--- src/rtl/riscv_i32c_fetch_aligner_pkg.sv ---
// Shared types for the RV32IC instruction-fetch aligner: fetch FSM states,
// SRAM geometry default and the imem access request/response records.
package riscv_i32c_fetch_aligner_pkg;

    localparam int SRAM_ADDR_WIDTH_DEFAULT = 14;

    typedef enum logic [1:0] {
        IDLE     = 2'd0,
        FETCH_HI = 2'd1,
        DONE     = 2'd2
    } fetch_state_e;

    typedef struct packed {
        logic [31:0] address;
        logic        read_enable;
        logic        write_enable;
        logic [3:0]  byte_enable;
        logic [31:0] write_data;
    } imem_access_req_t;

    // 'wait' is a keyword, so the stall flag carries a different field name
    typedef struct packed {
        logic        stall;
        logic [31:0] read_data;
    } imem_access_resp_t;

endpackage

--- src/rtl/riscv_i32c_fetch_aligner_if.sv ---
// Core-side imem access bus: the core drives the request, the aligner answers.
interface riscv_i32c_fetch_aligner_if;

    logic [31:0] imem_access_req__address;
    logic        imem_access_req__read_enable;
    logic        imem_access_req__write_enable;
    logic [3:0]  imem_access_req__byte_enable;
    logic [31:0] imem_access_req__write_data;
    logic        imem_access_resp__wait;
    logic [31:0] imem_access_resp__read_data;

    modport master (
        output imem_access_req__address, imem_access_req__read_enable,
               imem_access_req__write_enable, imem_access_req__byte_enable,
               imem_access_req__write_data,
        input  imem_access_resp__wait, imem_access_resp__read_data
    );

    modport slave (
        input  imem_access_req__address, imem_access_req__read_enable,
               imem_access_req__write_enable, imem_access_req__byte_enable,
               imem_access_req__write_data,
        output imem_access_resp__wait, imem_access_resp__read_data
    );

endinterface

--- src/rtl/riscv_i32c_fetch_aligner_word_buffer.sv ---
// One-word SRAM read buffer (valid/tag/data) for the fetch aligner.
// Only built when RISCV_FETCH_ALIGNER_BUFFER_EN is defined.
`ifdef RISCV_FETCH_ALIGNER_BUFFER_EN
module riscv_fetch_word_buffer #(
    parameter int TAG_W = 14
) (
    input  logic             clk,
    input  logic             reset_n,
    input  logic             i_load,
    input  logic [TAG_W-1:0] i_load_tag,
    input  logic [31:0]      i_load_data,
    input  logic             i_flush,
    input  logic [TAG_W-1:0] i_lookup_tag,
    output logic             o_hit,
    output logic [31:0]      o_data
);

    logic             r_valid;
    logic [TAG_W-1:0] r_tag;
    logic [31:0]      r_data;

    always_ff @(posedge clk) begin
        if (!reset_n) begin
            r_valid <= 1'b0;
            r_tag   <= '0;
            r_data  <= '0;
        end else if (i_flush) begin
            r_valid <= 1'b0;
        end else if (i_load) begin
            r_valid <= 1'b1;
            r_tag   <= i_load_tag;
            r_data  <= i_load_data;
        end
    end

    // A flush in the same cycle as a lookup must force a miss
    assign o_hit  = r_valid && !i_flush && (r_tag == i_lookup_tag);
    assign o_data = r_data;

endmodule
`endif

--- src/rtl/riscv_i32c_fetch_aligner.sv ---
// Halfword-aligned 32-bit instruction fetch over a word-wide read-only SRAM.
// Define RISCV_FETCH_ALIGNER_BUFFER_EN to add a one-word buffer that lets a
// misaligned fetch reuse the previously read word as its low half.
module riscv_i32c_fetch_aligner
    import riscv_i32c_fetch_aligner_pkg::*;
#(
    parameter int SRAM_ADDR_WIDTH = SRAM_ADDR_WIDTH_DEFAULT
) (
    input  logic                       clk,
    input  logic                       reset_n,
    riscv_i32c_fetch_aligner_if.slave  imem,
    input  logic                       flush,
    output logic                       sram_select,
    output logic [SRAM_ADDR_WIDTH-1:0] sram_address,
    input  logic [31:0]                sram_read_data
);

    localparam logic [SRAM_ADDR_WIDTH-1:0] IDX_ONE = {{(SRAM_ADDR_WIDTH-1){1'b0}}, 1'b1};

    imem_access_req_t            w_req;
    imem_access_resp_t           w_resp;
    fetch_state_e                r_state;
    fetch_state_e                w_state_next;
    logic [31:0]                 r_hold;
    logic [SRAM_ADDR_WIDTH-1:0]  r_lo_idx;
    logic                        r_mis;
    logic [SRAM_ADDR_WIDTH-1:0]  w_lo_idx;
    logic                        w_mis;
    logic                        w_hit;
    logic [31:0]                 w_buf_data;
    logic                        w_unused;

    assign w_req = '{
        address:      imem.imem_access_req__address,
        read_enable:  imem.imem_access_req__read_enable,
        write_enable: imem.imem_access_req__write_enable,
        byte_enable:  imem.imem_access_req__byte_enable,
        write_data:   imem.imem_access_req__write_data
    };

    assign w_lo_idx = w_req.address[SRAM_ADDR_WIDTH+1:2];
    assign w_mis    = w_req.address[1];

    assign imem.imem_access_resp__wait      = w_resp.stall;
    assign imem.imem_access_resp__read_data = w_resp.read_data;

    // Write side of the bus is meaningless for read-only instruction memory
    assign w_unused = ^{w_req.address, w_req.write_enable, w_req.byte_enable,
                        w_req.write_data, flush};

`ifdef RISCV_FETCH_ALIGNER_BUFFER_EN
    logic                       r_rd_vld;
    logic [SRAM_ADDR_WIDTH-1:0] r_rd_idx;

    // Remember what was selected so the returning word can be tagged
    always_ff @(posedge clk) begin
        if (!reset_n) begin
            r_rd_vld <= 1'b0;
            r_rd_idx <= '0;
        end else begin
            r_rd_vld <= sram_select;
            r_rd_idx <= sram_address;
        end
    end

    riscv_fetch_word_buffer #(
        .TAG_W (SRAM_ADDR_WIDTH)
    ) u_buf (
        .clk          (clk),
        .reset_n      (reset_n),
        .i_load       (r_rd_vld),
        .i_load_tag   (r_rd_idx),
        .i_load_data  (sram_read_data),
        .i_flush      (flush),
        .i_lookup_tag (w_lo_idx),
        .o_hit        (w_hit),
        .o_data       (w_buf_data)
    );
`else
    assign w_hit      = 1'b0;
    assign w_buf_data = '0;
`endif

    always_comb begin
        w_state_next = r_state;
        sram_select  = 1'b0;
        sram_address = '0;
        w_resp       = '0;
        case (r_state)
            IDLE: begin
                if (w_req.read_enable) begin
                    sram_select  = 1'b1;
                    w_resp.stall = 1'b1;
                    if (w_mis && w_hit) begin
                        sram_address = w_lo_idx + IDX_ONE;
                        w_state_next = DONE;
                    end else begin
                        sram_address = w_lo_idx;
                        w_state_next = w_mis ? FETCH_HI : DONE;
                    end
                end
            end
            FETCH_HI: begin
                if (w_req.read_enable) begin
                    sram_select  = 1'b1;
                    sram_address = r_lo_idx + IDX_ONE;
                    w_resp.stall = 1'b1;
                    w_state_next = DONE;
                end else begin
                    w_state_next = IDLE;
                end
            end
            DONE: begin
                w_resp.read_data = r_mis ? {sram_read_data[15:0], r_hold[31:16]}
                                         : sram_read_data;
                w_state_next     = IDLE;
            end
            default: w_state_next = IDLE;
        endcase
    end

    always_ff @(posedge clk) begin
        if (!reset_n) begin
            r_state  <= IDLE;
            r_hold   <= '0;
            r_lo_idx <= '0;
            r_mis    <= 1'b0;
        end else begin
            r_state <= w_state_next;
            if (r_state == IDLE && w_req.read_enable) begin
                r_lo_idx <= w_lo_idx;
                r_mis    <= w_mis;
                if (w_mis && w_hit)
                    r_hold <= w_buf_data;
            end else if (r_state == FETCH_HI) begin
                r_hold <= sram_read_data;
            end
        end
    end

endmodule

--- src/flat_wrapper.sv ---
// flat-port wrapper written by rule: the top's interface ports become plain ports
module riscv_i32c_fetch_aligner_flat import riscv_i32c_fetch_aligner_pkg::*;
#(
    parameter int SRAM_ADDR_WIDTH = SRAM_ADDR_WIDTH_DEFAULT
)
  (clk, reset_n, flush, sram_select, sram_address, sram_read_data, imem_imem_access_req__address, imem_imem_access_req__read_enable, imem_imem_access_req__write_enable, imem_imem_access_req__byte_enable, imem_imem_access_req__write_data, imem_imem_access_resp__wait, imem_imem_access_resp__read_data);
  riscv_i32c_fetch_aligner_if imem_i ();
  input  logic clk;
  input  logic reset_n;
  input  logic flush;
  output logic sram_select;
  output logic [SRAM_ADDR_WIDTH-1:0] sram_address;
  input  logic [31:0] sram_read_data;
  input wire logic [$bits(imem_i.imem_access_req__address)-1:0] imem_imem_access_req__address;
  input wire logic [$bits(imem_i.imem_access_req__read_enable)-1:0] imem_imem_access_req__read_enable;
  input wire logic [$bits(imem_i.imem_access_req__write_enable)-1:0] imem_imem_access_req__write_enable;
  input wire logic [$bits(imem_i.imem_access_req__byte_enable)-1:0] imem_imem_access_req__byte_enable;
  input wire logic [$bits(imem_i.imem_access_req__write_data)-1:0] imem_imem_access_req__write_data;
  output wire logic [$bits(imem_i.imem_access_resp__wait)-1:0] imem_imem_access_resp__wait;
  output wire logic [$bits(imem_i.imem_access_resp__read_data)-1:0] imem_imem_access_resp__read_data;
  assign imem_i.imem_access_req__address = imem_imem_access_req__address;
  assign imem_i.imem_access_req__read_enable = imem_imem_access_req__read_enable;
  assign imem_i.imem_access_req__write_enable = imem_imem_access_req__write_enable;
  assign imem_i.imem_access_req__byte_enable = imem_imem_access_req__byte_enable;
  assign imem_i.imem_access_req__write_data = imem_imem_access_req__write_data;
  assign imem_imem_access_resp__wait = imem_i.imem_access_resp__wait;
  assign imem_imem_access_resp__read_data = imem_i.imem_access_resp__read_data;
  riscv_i32c_fetch_aligner #(.SRAM_ADDR_WIDTH(SRAM_ADDR_WIDTH)) u_core (.clk(clk), .reset_n(reset_n), .imem(imem_i), .flush(flush), .sram_select(sram_select), .sram_address(sram_address), .sram_read_data(sram_read_data));
endmodule
--- config.mk ---
export PLATFORM = ihp-sg13g2
export DESIGN_NAME = riscv_i32c_fetch_aligner_flat
export DESIGN_NICKNAME = d
export VERILOG_FILES = /design/src/rtl/riscv_i32c_fetch_aligner_pkg.sv /design/src/rtl/riscv_i32c_fetch_aligner_if.sv /design/src/rtl/riscv_i32c_fetch_aligner_word_buffer.sv /design/src/rtl/riscv_i32c_fetch_aligner.sv /design/src/flat_wrapper.sv
export SDC_FILE = /design/constraint.sdc
export NUM_CORES = 1
export LEC_CHECK = 0
export BUFFER_PORTS_ARGS = -buffer_cell sg13g2_buf_1
export CAP_MARGIN = 20
export CORE_UTILIZATION = 46
export CTS_CLUSTER_SIZE = 5
export DETAILED_ROUTE_END_ITERATION = 10
export GPL_TIMING_DRIVEN = 0
export PLACE_DENSITY = 0.93
export SLEW_MARGIN = 0
export SYNTH_ARGS = -nofsm -noshare
export SYNTH_HDL_FRONTEND = slang
export SYNTH_SLANG_ARGS = --single-unit
--- constraint.sdc ---
create_clock -name clk -period 1.1 [get_ports clk]
set_input_delay 0.055 -clock clk [delete_from_list [all_inputs] [get_ports clk]]
set_output_delay 0.055 -clock clk [all_outputs]
set_load 0.02 [all_outputs]
==> qor.yml, run 1 <==
run_status:
  status: "finished with violations"
  violations: "setup timing"
timing:
  drv_fanout: 0
  hold_viol_final: 0
  setup_ws_ps: -242
  slew_headroom: 0.911
  max_freq_mhz: 745
  final.setup_skew_ps: 6.21
  fin_crit_sh: 1.22
  max_slew.worst_pin.slew_ps: 222
  slew_viol_final: 0
  setup_violations: 35
  period_minus_slack_ps: 1340
  rsz0062_at_grt: "true"
drt:
  drc_errors: 0
  drtIter0Drc: 320
  viasPerCell: 6.01
  route.vias.total: 3157
  antenna_left: 0
  first_pass_iters: 4
  drt-total-wl_um: 15900
  wl_per_cell_um: 30.3
clock_network:
  htreeDepth: 3
  numCtsBuffers: 9
  cts_num_sinks: 33
  clk_pin_slew_ps: 40
  root_buffer: "buf_4"
  clk_path_buf_depth: 2
  cts_tree: "done"
  insertion_delay_ps: 230
logic_synthesis:
  ys_ff_latch: 33
  synthMostInstantiatedCell: "nand2_1"
  postSynthAreaPerCell_sq_um: 13.3
  yosysUniqueCellTypes: 27
  syn_area_sq_um: 4100
  yosys.area.top_type_share: 0.395
  yosysTopAreaCell: "dfrbpq_1"
  netlist_top_cells_area: "dfrbpq_1 (39%), a21oi_1 (14%), nand2_1 (12%), nand2b_1 (11%), o21ai_1 (6.4%)"
  synth_commonest_cells: "nand2_1 (69), a21oi_1 (64), nand2b_1 (49)"
  ys_seq_area_frac: 0.395
  synth_top_flop_cell: "dfrbpq_1"
  syn-instance-count: 308
  ys_warn_count: 1
floorplanning:
  core_area_sq_um: 8530
  die_area_sq_um: 16700
  start_util: 0.480
  die_w_um: 129
  taps: 0
  pin_count: 153
  die_height_um: 129
  rows: 24
final_layout:
  num-nets-final: 625
  fin_util: 0.853
  areaGrowthSynthToFinish_pct: 77.7
  post-route-cell-area_sq_um: 7280
  drive_gt1_frac: 0.331
  diodes: 0
run:
  cap_violations: 0
critical_path:
  cp_cell_sequence: "nand2_1 -> nor4_2 -> mux2_1 -> o21ai_1 -> buf_2"
  worstPathArrival_ps: 1290
  cp_slowest_stage_delay_ps: 240
  crit_required_ps: 1040
  crit_path_max_fanout: 5
  endpoint_kind: "primary output"
  start_kind: "flop"
  critPathSlowestCell: "dfrbpq_1"
  crit_buf_inv: 1
  path_class: "reg2out"
  critical-path-top-delay-family: "simple AND/OR/NAND/NOR gates"
power:
  p_per_area_nw_per_um2: 427
  p_leak_nw: 171
  ir_drop_v: 0.00388
grt:
  grt_pass1_vias: 2892
  antenna_found_initial: 0
  grt_overflow_total: 0
  grt_first_pass_wirelength_um: 20100
  grt_max_degree: 9
  grt_use_total: 0.111
min_path:
  hp-class: "in2reg"
placed_design:
  port-buffer-count: 97
  dp_hpwl_um: 9010
  placed_area_sq_um: 5190
  routabilityCongestion: 0.528
[cell type report]
cell class,count,area [sq um]
multi-input combinational,245,2500
clock inverter,7,38.1
clock buffer,9,131
buffer,21,381
fill,254,1260
tie,33,240
inverter,5,45.4
timing repair buffer,172,2310
sequential,33,1640
[stage by stage]
stage                     hold slack (ps)  power (mW)  TNS (ps)  worst slack [ps]  instances
after CTS                           0.303        2.92     -2440              -185        507
final                                15.0        3.11     -3520              -242        525
after detailed placement              243        2.14     -7720              -306        459
after global routing                -2.23        3.21     -6450              -331        525
after floorplan                       145        1.97         0               119        340
after global placement                236        2.10      -197              -117        437
[worst paths after layout]
check                                    from                               to  slack (ps)  depth (start not counted)
max reg2reg    u_core.r_state[1]$_SDFFE_PN0P_   u_core.r_hold[27]$_SDFFE_PN0P_           0                          9
min          imem_imem_access_req__address[2]  u_core.r_lo_idx[0]$_SDFFE_PN0P_          20                          3
max           u_core.r_lo_idx[4]$_SDFFE_PN0P_                 sram_address[13]        -240                          5
min reg2reg    u_core.r_hold[16]$_SDFFE_PN0P_   u_core.r_hold[16]$_SDFFE_PN0P_         320                          2
[power breakdown]
part,internal [mW],total [mW],switching [mW]
clock,0.319,0.660,0.340
combinational,0.371,0.728,0.357
sequential,1.69,1.72,0.0291
[flip-flops by register name (all words and copies together) (netlist names)]
name	cells
u_core.r_lo_idx	14
u_core.r_state	2
u_core.r_hold	16
u_core.r_mis	1
[what timing repair did]
action	CTS	global route
hold buffers	5	4
pin swaps	8	29
resized for setup	165	80
setup endpoints to repair	63	60
hold endpoints to repair	5	4
setup buffers	28	22
[cell usage in the layout (no fill, tap or decap), types with 10 or more instances in the layout]
cell type	count
dfrbpq_2	11
a21oi_1	28
inv_1	10
tiehi	33
nand2_2	18
a21oi_2	36
nand2b_1	47
dfrbpq_1	22
buf_4	14
o21ai_1	29
nand2_1	51
buf_1	94
buf_8	50
buf_2	27
[worst min-delay path: stages]
cell and delay, ps:
buf_1 60, nand2_2 40, a21oi_1 50
[kinds of logic (layout without fill, tap and decap cells)]
logic type,Yosys count,after routing,share of synthesized area
buf+inv,29,214,0.0656
compound gates,93,93,0.206
mux,1,1,0.00443
simple gates,139,139,0.285
other cells,1,33,0.00177
xor+xnor,12,12,0.0425
flops,33,33,0.395
[metal layers]
metal   GRT usage  vias up  wire length (um)  part of all wire
Metal4    0.00972        6              2190              0.14
Metal3      0.153      235              6120              0.39
Metal2      0.302     1465              7540              0.47
Metal1          -     1451                 -                 -
Metal5          0        -                31            0.0020
Note: power is estimated with default switching activity, not from simulation.
==> inputs of run 2 (changes only) <==
--- a/config.mk
+++ b/config.mk
@@ -11,7 +11,7 @@
 export CTS_CLUSTER_SIZE = 5
 export DETAILED_ROUTE_END_ITERATION = 10
 export GPL_TIMING_DRIVEN = 0
-export PLACE_DENSITY = 0.93
+export PLACE_DENSITY = 0.81
 export SLEW_MARGIN = 0
 export SYNTH_ARGS = -nofsm -noshare
 export SYNTH_HDL_FRONTEND = slang
==> run 2 against run 1 <==
Effect of this change: the run still ends with setup timing unresolved; worst hold slack got worse by 5.0 ps; sequential power about the same; clock-buffer cell count unchanged; highest routed layer unchanged.
==> qor.yml, run 2 (synthesis results as in run 1) <==
grt:
  grt_use_total: 0.115  # +0.00330
  grt_pass1_vias: 2958  # +2.3%
  grt_max_degree: 9  # unchanged
  grt_overflow_total: 0  # unchanged
  grt_first_pass_wirelength_um: 20700  # +2.8%
  antenna_found_initial: 0  # unchanged
clock_network:
  cts_num_sinks: 33  # unchanged
  numCtsBuffers: 9  # unchanged
  clk_pin_slew_ps: 50  # about the same
  insertion_delay_ps: 230  # about the same
  htreeDepth: 3  # unchanged
  clk_path_buf_depth: 2  # unchanged
  cts_tree: "done"
  root_buffer: "buf_4"
final_layout:
  layoutNonFillerInstCount: 525  # unchanged
  reg_top3: "u_core.r_hold (16), u_core.r_lo_idx (14), u_core.r_state (2)"
  regMostFlops: "u_core.r_hold"
  largest_reg_flops: 16  # unchanged
  final_cell_mix: "buf_1 (96), nand2b_1 (47), nand2_1 (43), buf_8 (40), buf_2 (34)"
  num-nets-final: 625  # unchanged
  diodes: 0  # unchanged
  final_common_cell: "buf_1"
  areaGrowthSynthToFinish_pct: 76.2
  drive_gt1_frac: 0.331  # unchanged
critical_path:
  path_class: "reg2out"
  cp_cell_sequence: "buf_2 -> and4_2 -> nand4_1 -> xor2_1 -> o21ai_1 -> buf_2"
  critPathSlowestCell: "dfrbpq_2"
  crit_path_frequent_cell: "buf_2"
  endpoint_kind: "primary output"
  rr_worst_depth: 7  # -2
  rrSetupSlack_ps: -10  # about the same
  crit_path_max_fanout: 4  # -1
  start_kind: "flop"
  worstPathArrival_ps: 1270  # -20 ps
  cp_slowest_stage_delay_ps: 210  # -30 ps
  crit_required_ps: 1040  # about the same
  r2r_start: "u_core.r_state[1]$_SDFFE_PN0P_"
  rr_endpoint: "u_core.r_hold[30]$_SDFFE_PN0P_"
drt:
  viasPerCell: 6.31  # +4.9%
  drc_errors: 0  # unchanged
  drtIter0Drc: 363  # +13%
  drt-total-wl_um: 16700  # +4.8%
  dr_wl_metal4_um: 2270  # +3.6%
  first_pass_iters: 5  # +1
  route.vias.total: 3311  # +4.9%
  wl_metal2_um: 7900  # +4.8%
  wl_per_cell_um: 31.7  # +4.8%
  metal3_length_um: 6440  # +5.1%
  antenna_left: 0  # unchanged
timing:
  period_minus_slack_ps: 1330  # -13.1 ps
  slew_viol_final: 0  # unchanged
  setup_ws_ps: -229  # +13.1 ps
  fin_hold_ws_ps: 10.1  # -4.97 ps
  hold_viol_final: 0  # unchanged
  slew_headroom: 0.912  # about the same
  fin_crit_sh: 1.21  # -0.0119
  drv_fanout: 0  # unchanged
  setup_violations: 29  # -17%
  rsz0062_at_grt: "true"
  final.setup_skew_ps: 5.76  # -0.458 ps
  max_freq_mhz: 753  # +0.99%
  max_slew.worst_pin.slew_ps: 222  # -0.441 ps
min_path:
  hold_depth: 3  # unchanged
  hold_end: "u_core.r_lo_idx[2]$_SDFFE_PN0P_"
  min-delay-start: "imem_imem_access_req__address[4]"
  hp-class: "in2reg"
run_status:
  status: "finished with violations"
  violations: "setup timing"
power:
  seq_power_share: 0.551  # -0.002
  sw_frac_of_total: 0.240  # +0.00588
  comb_power_share: 0.235  # about the same
  p_leak_nw: 170  # -0.47%
  p_int_mw: 2.38  # -0.23%
  switching_power_mw: 0.749  # +3.1%
  p_clk_frac: 0.214  # +0.002
  p_per_area_nw_per_um2: 433  # +1.4%
  ir_drop_v: 0.00543  # +40%
floorplanning:
  die_area_sq_um: 16700  # unchanged
  die_height_um: 129  # unchanged
  start_util: 0.480  # unchanged
  die_w_um: 129  # unchanged
  taps: 0  # unchanged
  pin_count: 153  # unchanged
  core_area_sq_um: 8530  # unchanged
  rows: 24  # unchanged
placed_design:
  dp_hpwl_um: 8640  # -4.2%
  port-buffer-count: 97  # unchanged
  routabilityCongestion: 0.528  # about the same
  numPlacedInstances: 459  # unchanged
run:
  cap_violations: 0  # unchanged
## run 2: cell types whose count changed in the layout (fill, tap and decap cells not counted), moves of 2 or more
cell | previous run | this run
buf_16 | 8 | 11
a21oi_1 | 28 | 32
buf_2 | 27 | 34
nand2_1 | 51 | 43
buf_1 | 94 | 96
a21oi_2 | 36 | 32
nand2_2 | 18 | 26
buf_8 | 50 | 40
dfrbpq_2 | 11 | 9
dfrbpq_1 | 22 | 24
## run 2: through the flow
| step | setup TNS [ps] | power (mW) | area [sq um] | worst slack, ps | util |
|---|---|---|---|---|---|
| 2_1_floorplan | 0 | 1.97 | 4330 | 119 | - |
| 3_3_place_gp | -203 | 2.11 | 5030 | -117 | 0.589 |
| 3_5_place_dp | -7620 | 2.14 | 5190 | -336 | 0.608 |
| 4_1_cts | -2220 | 2.95 | 6690 | -187 | 0.784 |
| 5_1_grt | -5480 | 3.22 | 7210 | -311 | 0.845 |
| 6_report | -2170 | 3.12 | 7210 | -229 | 0.845 |
## run 2: how the worst max path moves through the flow
stage                                    startpoint          endpoint  cells past startpoint
floorplan           u_core.r_lo_idx[0]$_SDFFE_PN0P_  sram_address[13]                      4
global placement    u_core.r_lo_idx[1]$_SDFFE_PN0P_  sram_address[13]                      5
detailed placement   u_core.r_state[1]$_SDFFE_PN0P_  sram_address[12]                      9
CTS                 u_core.r_lo_idx[3]$_SDFFE_PN0P_  sram_address[13]                      6
global route        u_core.r_lo_idx[3]$_SDFFE_PN0P_   sram_address[9]                      6
finish              u_core.r_lo_idx[3]$_SDFFE_PN0P_   sram_address[9]                      6
## run 2: routing by layer
layer	vias to the layer above	share of wire	GRT usage
Metal5	-	0.0027	0
Metal4	9	0.14	0.0100
Metal3	282	0.39	0.162
Metal2	1563	0.47	0.305
Metal1	1457	-	-
## run 2: power by group through the flow
| stage | registers, mW | logic, mW | clock network [mW] |
|---|---|---|---|
| 6_report | 1.72 | 0.734 | 0.669 |
| 3_5_place_dp | 1.73 | 0.405 | 0 |
| 5_1_grt | 1.72 | 0.773 | 0.726 |
| 2_1_floorplan | 1.72 | 0.248 | 0 |
| 4_1_cts | 1.72 | 0.598 | 0.639 |
| 3_3_place_gp | 1.73 | 0.378 | 0 |
## run 2: timing repair
item,in CTS,in global routing
hold buffers,5,3
endpoints found under the hold margin,5,3
resized for setup,178,65
pin swaps,17,32
endpoints found under the setup margin,64,69
setup buffers,42,12
## run 2: worst max-delay path, delay by kind of cell, from the launching register on
kind | cells | cell delay [ps]
xor gates and xnor gates | 1 | 150
buffers and inverters | 2 | 200
DFF | 1 | 210
and+or+nand+nor | 2 | 370
AOI/OAI and AO/OA | 1 | 110
## run 2: cell type report
| cell class | count | area (sq um) |
|---|---|---|
| multi-input combinational | 245 | 2490 |
| timing repair buffer | 173 | 2280 |
| sequential | 33 | 1630 |
| fill | 268 | 1320 |
| buffer | 20 | 361 |
| tie | 33 | 240 |
| clock buffer | 9 | 131 |
| inverter | 5 | 45.4 |
| clock inverter | 7 | 38.1 |
==> inputs of run 3 (changes only) <==
--- a/config.mk
+++ b/config.mk
@@ -5,13 +5,13 @@
 export SDC_FILE = /design/constraint.sdc
 export NUM_CORES = 1
 export LEC_CHECK = 0
-export BUFFER_PORTS_ARGS = -buffer_cell sg13g2_buf_1
 export CAP_MARGIN = 20
-export CORE_UTILIZATION = 46
+export CORE_UTILIZATION = 63
 export CTS_CLUSTER_SIZE = 5
 export DETAILED_ROUTE_END_ITERATION = 10
+export DONT_BUFFER_PORTS = 1
 export GPL_TIMING_DRIVEN = 0
-export PLACE_DENSITY = 0.81
+export PLACE_DENSITY = 0.8
 export SLEW_MARGIN = 0
 export SYNTH_ARGS = -nofsm -noshare
 export SYNTH_HDL_FRONTEND = slang
==> run 3 against run 2 <==
Effect of this change: the run now fails in global routing (5_1_grt); synthesized area unchanged; synthesized cell count stayed put.
==> qor.yml, run 3 <==
logic_synthesis:
  synth_top_flop_cell: "dfrbpq_1"
  ys_seq_area_frac: 0.395  # unchanged
  synthMostInstantiatedCell: "nand2_1"
  yosysUniqueCellTypes: 27  # unchanged
  netlist_top_cells_area: "dfrbpq_1 (39%), a21oi_1 (14%), nand2_1 (12%), nand2b_1 (11%), o21ai_1 (6.4%)"
  yosysTopAreaCell: "dfrbpq_1"
  syn-instance-count: 308  # unchanged
  ys_warn_count: 1  # unchanged
  syn_area_sq_um: 4100  # unchanged
  synth_commonest_cells: "nand2_1 (69), a21oi_1 (64), nand2b_1 (49)"
  ys_ff_latch: 33  # unchanged
  yosys.area.top_type_share: 0.395  # unchanged
  postSynthAreaPerCell_sq_um: 13.3  # unchanged
grt:
  grt_max_degree: 9
run_status:
  error: "[ERROR DPL-0038] Utilization greater than 100%, impossible to legalize"
  haltStage: "global routing (5_1_grt)"
  status: "stopped before the end"
timing:
  crit_endpoint: "sram_address[9]"
  worst_endpoint_kind: "primary output"
floorplanning:
  pin_count: 153  # unchanged
  rows: 20  # -17%
  die_w_um: 116  # -11%
  start_util: 0.676  # +0.196
  die_height_um: 116  # -11%
clock_network:
  clk_path_buf_depth: 2  # unchanged
  root_buffer: "buf_4"
  numCtsBuffers: 9  # unchanged
  cts_num_sinks: 33  # unchanged
  htreeDepth: 3  # unchanged
placed_design:
  dp_hpwl_um: 7930  # -8.2%
  numPlacedInstances: 362  # -21%
  port-buffer-count: 0  # -100%
  place_ws_ps: -264  # +71.3 ps
  routabilityCongestion: 0.542  # +2.6%
-- run 3: cell counts after synthesis --
No cell type changed its count.
-- run 3: what timing repair did --
action	4_1_cts
setup buffers	26
resized for setup	99
setup endpoints to repair	62
hold endpoints to repair	33
hold buffers	32
pin swaps	22
-- run 3: through the flow --
stage	cell area, sq um	hold WS [ps]
4_1_cts	5870	160
3_5_place_dp	4490	150
3_3_place_gp	4330	149
2_1_floorplan	4330	145
-- run 3: cells by family after synthesis --
group | after synthesis | synth area share
buffers and inverters | 29 | 0.0656
multiplexers | 1 | 0.00443
other | 1 | 0.00177
XOR/XNOR | 12 | 0.0425
AND/OR/NAND/NOR | 139 | 0.285
AO/OA/AOI/OAI | 93 | 0.206
flip-flops | 33 | 0.395
==> inputs of run 4 (changes only) <==
--- a/config.mk
+++ b/config.mk
@@ -6,12 +6,11 @@
 export NUM_CORES = 1
 export LEC_CHECK = 0
 export CAP_MARGIN = 20
-export CORE_UTILIZATION = 63
-export CTS_CLUSTER_SIZE = 5
+export CORE_UTILIZATION = 40
 export DETAILED_ROUTE_END_ITERATION = 10
 export DONT_BUFFER_PORTS = 1
 export GPL_TIMING_DRIVEN = 0
-export PLACE_DENSITY = 0.8
+export PLACE_DENSITY_LB_ADDON = 0.15
 export SLEW_MARGIN = 0
 export SYNTH_ARGS = -nofsm -noshare
 export SYNTH_HDL_FRONTEND = slang
==> run 4 against run 3 <==
Effect of this change: the flow now finishes, with violations (setup timing).
==> qor.yml, run 4 (synthesis results as in run 1) <==
final_layout:
  areaGrowthSynthToFinish_pct: 51.3
  reg_top3: "u_core.r_hold (16), u_core.r_lo_idx (14), u_core.r_state (2)"
  drive_gt1_frac: 0.239
  diodes: 0
  final_cell_mix: "nand2_1 (61), nand2b_1 (48), buf_1 (47), a21oi_2 (33), tiehi (33)"
  largest_reg_flops: 16
  num-nets-final: 551
  fin_util: 0.625
  final_common_cell: "nand2_1"
  layoutNonFillerInstCount: 451
  regMostFlops: "u_core.r_hold"
critical_path:
  path_class: "reg2out"
  r2r_start: "u_core.r_state[1]$_SDFFE_PN0P_"
  endpoint_kind: "primary output"
  crit_required_ps: 1040
  rr_endpoint: "u_core.r_mis$_SDFFE_PN0P_"
  crit_path_max_fanout: 4
  rrSetupSlack_ps: 50
  start_kind: "flop"
  rr_worst_depth: 8
  worstPathArrival_ps: 1190
grt:
  grt_overflow_total: 0
  grt_max_degree: 9
  antenna_found_initial: 0
  grt_first_pass_wirelength_um: 18300
  grt_use_total: 0.0910
  grt_pass1_vias: 2614
timing:
  slew_headroom: 0.875
  max_freq_mhz: 801
  setup_violations: 11
  max_slew.worst_pin.slew_ps: 313
  hold_viol_final: 0
  fin_crit_sh: 1.13
  rsz0062_at_grt: "true"
  final.setup_skew_ps: 3.06
  period_minus_slack_ps: 1250
  slew_viol_final: 0
  drv_fanout: 0
  setup_ws_ps: -148
clock_network:
  cts_tree: "done"
  numCtsBuffers: 9  # unchanged
  clk_pin_slew_ps: 40
  insertion_delay_ps: 220
  htreeDepth: 3  # unchanged
  clk_path_buf_depth: 2  # unchanged
  root_buffer: "buf_4"
  cts_num_sinks: 33  # unchanged
drt:
  antenna_left: 0
  first_pass_iters: 4
  drt-total-wl_um: 12300
  drtIter0Drc: 136
  route.vias.total: 2570
  drc_errors: 0
  wl_per_cell_um: 27.3
  viasPerCell: 5.70
min_path:
  hold_depth: 4
  min-delay-start: "imem_imem_access_req__address[4]"
  hold_end: "u_core.r_lo_idx[2]$_SDFFE_PN0P_"
  hp-class: "in2reg"
floorplanning:
  core_area_sq_um: 9910
  pin_count: 153  # unchanged
  taps: 0
  die_height_um: 136  # +18%
  die_area_sq_um: 18500
  die_w_um: 136  # +18%
  start_util: 0.413  # -0.262
  rows: 26  # +30%
placed_design:
  port-buffer-count: 0  # unchanged
  dp_hpwl_um: 8670  # +9.3%
  routabilityCongestion: 0.479  # -12%
  numPlacedInstances: 362  # unchanged
power:
  ir_drop_v: 0.00557
  p_leak_nw: 277
  p_per_area_nw_per_um2: 472
run_status:
  violations: "setup timing"
  status: "finished with violations"
run:
  cap_violations: 0
-- run 4: cell type report --
cell class	count	area, sq um
inverters	5	45.4
fillers	524	3710
plain buffers	21	267
clock buffers	9	131
multi-input cells	245	2420
tie cells	33	240
repair buffers	98	1420
flip-flops and latches	33	1640
clock inverters	7	38.1
-- run 4: stage by stage --
stage / total power, mW / cell area (sq um) / setup slack, ps / setup TNS [ps] / hold slack, ps
2_1_floorplan: 1.97 / 4330 / 119 / 0 / 145
3_3_place_gp: 2.04 / 4330 / -97.8 / -346 / 149
3_5_place_dp: 2.06 / 4490 / -311 / -8960 / 153
4_1_cts: 2.91 / 6070 / -175 / -1330 / 101
5_1_grt: 3.05 / 6200 / -262 / -2440 / 78.6
6_report: 2.92 / 6200 / -148 / -912 / 82.8
-- run 4: power by group --
part | internal [mW] | switching, mW
Sequential | 1.69 | 0.0241
Clock | 0.319 | 0.320
Combinational | 0.282 | 0.288
Total | 2.29 | 0.632
-- run 4: how the worst max path moves through the flow --
stage,startpoint,end,slack [ps],cells after the start
floorplan,u_core.r_lo_idx[0]$_SDFFE_PN0P_,sram_address[13],120,4
global placement,u_core.r_lo_idx[1]$_SDFFE_PN0P_,sram_address[12],-100,4
detailed placement,u_core.r_state[1]$_SDFFE_PN0P_,u_core.r_lo_idx[8]$_SDFFE_PN0P_,-310,8
CTS,u_core.r_lo_idx[1]$_SDFFE_PN0P_,sram_address[12],-180,5
global route,u_core.r_lo_idx[7]$_SDFFE_PN0P_,sram_address[13],-260,5
finish,u_core.r_lo_idx[7]$_SDFFE_PN0P_,sram_address[13],-150,5
-- run 4: per-layer routing --
| layer | GRT usage | up-vias | wire (um) |
|---|---|---|---|
| Metal1 | - | 1306 | - |
| Metal2 | 0.248 | 1203 | 7010 |
| Metal3 | 0.130 | 61 | 4950 |
| Metal4 | 0 | 0 | 330 |
| Metal5 | 0 | - | 0 |
-- run 4: worst max-delay path, cell delays in order (launching register included) --
cell,delay (ps)
dfrbpq_2,200
nand4_1,100
buf_2,110
nor4_2,200
mux2_1,220
o21ai_1,140
-- run 4: what timing repair did --
item,in CTS,in global routing
endpoints found under the hold margin,32,0
pin swaps,20,18
setup endpoints to repair,64,64
hold buffers,31,0
setup buffers,32,15
resized for setup,108,25
